**src/rtl/perf_pkg.sv**
```systemverilog
// Shared types, counter address map and commit classification helpers
// for the hardware performance-monitor counter bank.
package perf_pkg;

  // Functional unit of a committing instruction.
  typedef enum logic [2:0] {
    NONE      = 3'd0,
    LOAD      = 3'd1,
    STORE     = 3'd2,
    ALU       = 3'd3,
    CTRL_FLOW = 3'd4,
    MULT      = 3'd5,
    CSR       = 3'd6
  } fu_t;

  // Operation subset; only JAL/JALR matter for call/return classification.
  typedef enum logic [2:0] {
    ADD  = 3'd0,
    SUB  = 3'd1,
    JAL  = 3'd2,
    JALR = 3'd3,
    LW   = 3'd4,
    SW   = 3'd5
  } op_t;

  typedef struct packed {
    fu_t        fu;
    op_t        op;
    logic [4:0] rs1;
    logic [4:0] rd;
  } commit_entry_t;

  typedef struct packed {
    logic [31:0] cause;
    logic [31:0] tval;
    logic        valid;
  } exception_t;

  typedef struct packed {
    logic valid;
    logic is_mispredict;
  } bp_resolve_t;

  // Counter addresses (low 5 bits of CSR 0xB03..0xB10).
  localparam logic [4:0] CNT_L1I_MISS   = 5'h03;
  localparam logic [4:0] CNT_L1D_MISS   = 5'h04;
  localparam logic [4:0] CNT_ITLB_MISS  = 5'h05;
  localparam logic [4:0] CNT_DTLB_MISS  = 5'h06;
  localparam logic [4:0] CNT_LOAD       = 5'h07;
  localparam logic [4:0] CNT_STORE      = 5'h08;
  localparam logic [4:0] CNT_EXCEPTION  = 5'h09;
  localparam logic [4:0] CNT_ERET       = 5'h0A;
  localparam logic [4:0] CNT_BRANCH     = 5'h0B;
  localparam logic [4:0] CNT_CALL       = 5'h0C;
  localparam logic [4:0] CNT_RET        = 5'h0D;
  localparam logic [4:0] CNT_MISPREDICT = 5'h0E;
  localparam logic [4:0] CNT_SB_FULL    = 5'h0F;
  localparam logic [4:0] CNT_IF_EMPTY   = 5'h10;

  // Counters occupy a dense window starting at ADDR_FIRST.
  localparam int ADDR_FIRST = 3;
  localparam int NUM_CNT    = 14;

  // Storage index for a counter address inside the dense window.
  function automatic int cnt_idx(input logic [4:0] addr);
    return int'(addr) - ADDR_FIRST;
  endfunction

  // x1 (ra) and x5 (t0) are the link registers of the calling convention.
  function automatic logic is_link_reg(input logic [4:0] r);
    return (r == 5'd1) || (r == 5'd5);
  endfunction

  function automatic logic is_call(input commit_entry_t e);
    return (e.fu == CTRL_FLOW) && ((e.op == JAL) || (e.op == JALR)) && is_link_reg(e.rd);
  endfunction

  function automatic logic is_ret(input commit_entry_t e);
    return (e.fu == CTRL_FLOW) && (e.op == JALR) && is_link_reg(e.rs1) && (e.rd == 5'd0);
  endfunction

endpackage

```
**src/rtl/perf_commit_decode.sv**
```systemverilog
// Per-port commit classifier plus popcount: reports how many acked ports
// committed a load, store, call or return this cycle.
module perf_commit_decode
  import perf_pkg::*;
#(
  parameter int NR_COMMIT_PORTS = 4,
  parameter int CW              = 3
) (
  input  commit_entry_t              commit_instr_i [NR_COMMIT_PORTS],
  input  logic [NR_COMMIT_PORTS-1:0] commit_ack_i,
  output logic [CW-1:0]              load_cnt,
  output logic [CW-1:0]              store_cnt,
  output logic [CW-1:0]              call_cnt,
  output logic [CW-1:0]              ret_cnt
);

  logic [NR_COMMIT_PORTS-1:0] load_hit;
  logic [NR_COMMIT_PORTS-1:0] store_hit;
  logic [NR_COMMIT_PORTS-1:0] call_hit;
  logic [NR_COMMIT_PORTS-1:0] ret_hit;

  // Classify each port; an unacked port never contributes.
  always_comb begin
    load_hit  = '0;
    store_hit = '0;
    call_hit  = '0;
    ret_hit   = '0;
    for (int p = 0; p < NR_COMMIT_PORTS; p++) begin
      load_hit[p]  = commit_ack_i[p] && (commit_instr_i[p].fu == LOAD);
      store_hit[p] = commit_ack_i[p] && (commit_instr_i[p].fu == STORE);
      call_hit[p]  = commit_ack_i[p] && is_call(commit_instr_i[p]);
      ret_hit[p]   = commit_ack_i[p] && is_ret(commit_instr_i[p]);
    end
  end

  // Population count of each hit vector.
  always_comb begin
    load_cnt  = '0;
    store_cnt = '0;
    call_cnt  = '0;
    ret_cnt   = '0;
    for (int p = 0; p < NR_COMMIT_PORTS; p++) begin
      load_cnt  = load_cnt  + CW'(load_hit[p]);
      store_cnt = store_cnt + CW'(store_hit[p]);
      call_cnt  = call_cnt  + CW'(call_hit[p]);
      ret_cnt   = ret_cnt   + CW'(ret_hit[p]);
    end
  end

endmodule

```
**src/rtl/hpm_perf_counters.sv**
```systemverilog
// Hardware performance-monitor counter bank. Fourteen wrapping counters
// at addresses 0x03..0x10, read combinationally and overwritten by the
// CSR unit.
//
// Write interface: a write is a single-cycle strobe with no handshake.
// When we_i is high at a rising clk_i edge and addr_i names a counter,
// that counter takes data_i and its own increment for that cycle is
// dropped; every other counter keeps counting. Unmapped writes are ignored.
module hpm_perf_counters
  import perf_pkg::*;
#(
  parameter int NR_COMMIT_PORTS = 4,
  parameter int CNT_WIDTH       = 32
) (
  input  logic                       clk_i,
  input  logic                       rst_i,
  input  logic                       debug_mode_i,
  input  logic [4:0]                 addr_i,
  input  logic                       we_i,
  input  logic [CNT_WIDTH-1:0]       data_i,
  output logic [CNT_WIDTH-1:0]       data_o,
  input  commit_entry_t              commit_instr_i [NR_COMMIT_PORTS],
  input  logic [NR_COMMIT_PORTS-1:0] commit_ack_i,
  input  logic                       l1_icache_miss_i,
  input  logic                       l1_dcache_miss_i,
  input  logic                       itlb_miss_i,
  input  logic                       dtlb_miss_i,
  input  logic                       sb_full_i,
  input  logic                       if_empty_i,
  input  exception_t                 ex_i,
  input  logic                       eret_i,
  input  bp_resolve_t                resolved_branch_i
);

  localparam int CW = $clog2(NR_COMMIT_PORTS + 1);

  logic [CW-1:0]        load_cnt;
  logic [CW-1:0]        store_cnt;
  logic [CW-1:0]        call_cnt;
  logic [CW-1:0]        ret_cnt;

  logic [CNT_WIDTH-1:0] cnt_q   [NUM_CNT];
  logic [CNT_WIDTH-1:0] inc     [NUM_CNT];
  logic [NUM_CNT-1:0]   wr_hit;

  // Exception cause/value are not counted, only the valid strobe.
  logic unused_ex;
  assign unused_ex = ^{ex_i.cause, ex_i.tval};

  perf_commit_decode #(
    .NR_COMMIT_PORTS (NR_COMMIT_PORTS),
    .CW              (CW)
  ) u_commit_decode (
    .commit_instr_i (commit_instr_i),
    .commit_ack_i   (commit_ack_i),
    .load_cnt       (load_cnt),
    .store_cnt      (store_cnt),
    .call_cnt       (call_cnt),
    .ret_cnt        (ret_cnt)
  );

  // Per-counter increment amount for this cycle.
  always_comb begin
    for (int i = 0; i < NUM_CNT; i++) inc[i] = '0;
    inc[cnt_idx(CNT_L1I_MISS)]   = CNT_WIDTH'(l1_icache_miss_i);
    inc[cnt_idx(CNT_L1D_MISS)]   = CNT_WIDTH'(l1_dcache_miss_i);
    inc[cnt_idx(CNT_ITLB_MISS)]  = CNT_WIDTH'(itlb_miss_i);
    inc[cnt_idx(CNT_DTLB_MISS)]  = CNT_WIDTH'(dtlb_miss_i);
    inc[cnt_idx(CNT_LOAD)]       = CNT_WIDTH'(load_cnt);
    inc[cnt_idx(CNT_STORE)]      = CNT_WIDTH'(store_cnt);
    inc[cnt_idx(CNT_EXCEPTION)]  = CNT_WIDTH'(ex_i.valid);
    inc[cnt_idx(CNT_ERET)]       = CNT_WIDTH'(eret_i);
    inc[cnt_idx(CNT_BRANCH)]     = CNT_WIDTH'(resolved_branch_i.valid);
    inc[cnt_idx(CNT_CALL)]       = CNT_WIDTH'(call_cnt);
    inc[cnt_idx(CNT_RET)]        = CNT_WIDTH'(ret_cnt);
    inc[cnt_idx(CNT_MISPREDICT)] = CNT_WIDTH'(resolved_branch_i.valid && resolved_branch_i.is_mispredict);
    inc[cnt_idx(CNT_SB_FULL)]    = CNT_WIDTH'(sb_full_i);
    inc[cnt_idx(CNT_IF_EMPTY)]   = CNT_WIDTH'(if_empty_i);
  end

  // Decode which counter (if any) the CSR write targets.
  always_comb begin
    wr_hit = '0;
    for (int i = 0; i < NUM_CNT; i++) begin
      wr_hit[i] = we_i && (addr_i == 5'(ADDR_FIRST + i));
    end
  end

  // Counter update: write beats increment; debug mode freezes increments only.
  always_ff @(posedge clk_i or posedge rst_i) begin
    if (rst_i) begin
      for (int i = 0; i < NUM_CNT; i++) cnt_q[i] <= '0;
    end else begin
      for (int i = 0; i < NUM_CNT; i++) begin
        if (wr_hit[i]) begin
          cnt_q[i] <= data_i;
        end else if (!debug_mode_i) begin
          cnt_q[i] <= cnt_q[i] + inc[i];
        end
      end
    end
  end

  // Combinational read; unmapped addresses return zero.
  always_comb begin
    data_o = '0;
    for (int i = 0; i < NUM_CNT; i++) begin
      if (addr_i == 5'(ADDR_FIRST + i)) data_o = cnt_q[i];
    end
  end

endmodule

```
**config.mk**
```make
export PLATFORM = asap7
export DESIGN_NAME = hpm_perf_counters
export DESIGN_NICKNAME = d
export VERILOG_FILES = /design/src/rtl/perf_pkg.sv /design/src/rtl/perf_commit_decode.sv /design/src/rtl/hpm_perf_counters.sv
export SDC_FILE = /design/constraint.sdc
export NUM_CORES = 2
export LEC_CHECK = 0
export BUFFER_PORTS_ARGS = -buffer_cell BUFx4_ASAP7_75t_R
export CORE_ASPECT_RATIO = 1.1
export CORE_MARGIN = 2.5
export CORE_UTILIZATION = 55
export CORNER = TC
export DETAILED_ROUTE_END_ITERATION = 8
export PLACE_DENSITY = 0.75
export SYNTH_ARGS = -nofsm -noshare
export SYNTH_HDL_FRONTEND = slang
export SYNTH_SLANG_ARGS = --single-unit
```
**constraint.sdc**
```tcl
# times in ps, capacitances in fF
create_clock -name clk_i -period 3960 [get_ports clk_i]
set_input_delay 198 -clock clk_i [delete_from_list [all_inputs] [get_ports clk_i]]
set_output_delay 198 -clock clk_i [all_outputs]
set_load 0.5 [all_outputs]
```
==> metrics.md <==
| Metric | Value |
|---|---|
| Max Freq | `1.24 GHz` |
| Post-DRT Antenna Nets | `0` |
| WL/cell | `3.21 um` |
| Via count | `36.1k` |
| H-tree depth | `1` |
| GPL Wtd Cong | `0.614` |
| Biggest regs | `cnt_q (448)` |
| Yosys warnings | `1` |
| Dpl cells | `3977` |
| Syn Area/Cell | `0.138 um2` |
| HPWL Detailed | `8920 um` |
| M3 WL | `6520 um` |
| Minimum clock period | `805 ps` |
| Worst Tran Pin Value | `318 ps` |
| Setup crit end kind | `output pin` |
| # Post-CTS Setup Buffers | `0` |
| Die width | `32.5 um` |
| Vias in the first global route | `30.1k` |
| Seq/Total Area, Yosys | `37.0%` |
| Critical path arrival | `607 ps` |
| Synth Cell Area | `459 um2` |
| Yosys cell types | `36` |
| Core area | `824 um2` |
| Hold Vio Cnt, Final | `0` |
| Relative slew margins | `0.494%` |
| Leakage | `368 nW` |
| Sink Count | `448` |
| Status | `finished clean` |
| Max reg flops | `448` |
| Max cap viols | `0` |
| Reg-to-Reg Start | `cnt_q[425]` |
| Starting DRT DRC Count | `1021` |
| M4 routed WL | `1780 um` |
| Worst Hold Depth | `2` |
| CP startpoint | `addr_i[1]` |
| Vias per cell | `8.95` |
| TritonCTS clock tree | `built` |
| Number of buffers inserted by port buffering | `146` |
| ANT cells | `0` |
| Post-Route Setup TNS | `0 ps` |
| RSZ-0062 raised after global routing | `false` |
| Total grt overflow | `0` |
| Reg-to-reg slack, setup | `3422 ps` |
| Wire length on M2 | `3880 um` |
| Fin. max-slew vios | `0` |
| CTS resizes | `0` |
| Hold path start | `cnt_q[317]` |
| Worst VDD drop | `0.845 mV` |
| Dpl cell area | `487 um2` |
| Die height | `35.3 um` |
| DRC | `0` |
| Skew-Pair Late Insertion Delay | `105 ps` |
| CP endpoint | `data_o[30]` |
| Initial Util | `55.7%` |
| First-pass GRT wire length | `18500 um` |
| P per Cell Area | `1030 mW/mm2` |
| P&R area growth vs syn | `8.56%` |
| Clock Path Buffers | `3` |
| Routed wire length | `12900 um` |
| Overall Global Routing Usage | `12.9%` |
| # IOs | `215` |
| Final setup viols | `0` |
| Commonest cells after routing, fill and taps aside | `448 x DFFASRHQNx1, 448 x TIEHIx1, 442 x AO21x1` |
| Hold-fix buffers, CTS | `0` |
| Critical Path RT | `3762 ps` |
| Clock skew | `11.7 ps` |
| Site row count | `111` |
| Yosys reg bits | `448` |
| Root buffer cell | `BUFx8` |
| First drt pass iteration count | `6` |
| Cells after Synth | `3313` |
| Reg2reg end | `cnt_q[447]` |
| HP Class | `register to register` |
| DIE AREA | `0.00115 mm2` |
| Worst setup SP type | `input pin` |
| Largest net degree at the start of global routing | `110` |
| R2R depth | `9` |
| CTS Buf Count | `27` |
| NumNets Final | `3920` |
| Max layer used | `M6` |
| Final Cycle Share | `20.3%` |
| WS Path Type | `input pin to output pin` |
| Largest reg by FF count | `cnt_q` |
| Share of post-route cells with drive strength above 1 | `32.0%` |
| Final instance area | `498 um2` |
| Clock Pin Slew Worst Setup and Hold Paths | `18 ps` |
| Final std cells w/o fill | `4027` |
| Max Fanout on Critical Path | `34` |
==> worst max-delay path: stages <==
cell and delay, ps:
BUFx4 25, INVx1 17, AND3x1 40, NAND2x1 123
OA222x2 83, OA211x2 33, OA211x2 35, INVx1 11
BUFx4 26
==> metrics by stage <==
step,total power [W],setup WS [ps],utilization [%],hold slack (ps)
floorplan,0.000378,2513,-,73.8
global placement,0.000402,3139,59.1,78.5
detailed placement,0.000404,3135,59.1,78.2
CTS,0.000508,3175,60.5,77.8
global route,0.000524,3157,60.5,81.2
finish,0.000512,3155,60.5,78.4
==> per-layer routing <==
layer	global-route usage (%)	vias to the layer above
M1	-	12300
M2	28.5	20300
M5	4.32	8
M7	0	-
M3	27.6	3025
M6	0	0
M4	2.37	351
==> cell usage after synthesis, drive strengths merged <==
cell       count  area, um2
AO21         442       38.7
FA             9       1.84
TIEHI          1     0.0437
AND4          48       4.90
AND2         240       21.0
AO32          12       1.40
NAND3          6      0.962
OR2          147       12.9
XOR2         225       36.1
AND5           8      0.933
DFFASRHQN    448        170
AO221          1      0.146
INV          153       6.69
OA222         32       5.60
OA22          99       14.4
NOR3           3      0.481
AO31          19       4.43
NAND2         64       5.60
AOI22          3      0.437
AOI211         7       1.22
OA211         92       10.7
AO22           3      0.394
NOR2          77       6.74
XNOR2         62       9.94
MAJ            4      0.525
AND3         230       20.1
OR4          166       16.9
BUF          227       16.6
OA21          59       6.02
OA31           2      0.437
OR3          230       20.1
AO211          1      0.233
OAI21        112       13.1
AOI21          5      0.583
OR5           76       8.86
==> power by group <==
| part | internal (W) | total [W] | switching, W |
|---|---|---|---|
| Sequential | 0.000183 | 0.000245 | 0.0000613 |
| Combinational | 0.000101 | 0.000160 | 0.0000591 |
| Clock | 0.0000560 | 0.000107 | 0.0000510 |
==> how the worst min path moves through the flow <==
stage / end / slack, ps
6_report: cnt_q[317] / 78
2_1_floorplan: cnt_q[101] / 74
3_3_place_gp: cnt_q[317] / 78
4_1_cts: cnt_q[150] / 78
3_5_place_dp: cnt_q[150] / 78
5_1_grt: cnt_q[150] / 81
==> area by class of cell <==
| cell class | instances | area [um2] |
|---|---|---|
| multi-input combinational | 2484 | 266 |
| clock buffer | 43 | 10.5 |
| tie | 448 | 19.6 |
| clock inverter | 7 | 0.773 |
| sequential | 448 | 170 |
| tap | 278 | 8.11 |
| timing repair buffer | 166 | 16.8 |
| fill | 4484 | 326 |
| inverter | 153 | 6.74 |
==> kinds of logic (layout without fill, tap and decap cells) <==
family / after synthesis / count (layout) / share of synthesized area [%]
and+or+nand+nor: 1295 / 1295 / 26.0
AOI/OAI and AO/OA: 889 / 889 / 21.3
DFF: 448 / 448 / 37.0
buffers and inverters: 380 / 369 / 5.07
xor gates and xnor gates: 287 / 287 / 10.0
adders and majority gates: 13 / 13 / 0.515
other: 1 / 448 / 0.00953
Power figures use the tool's default switching activity.
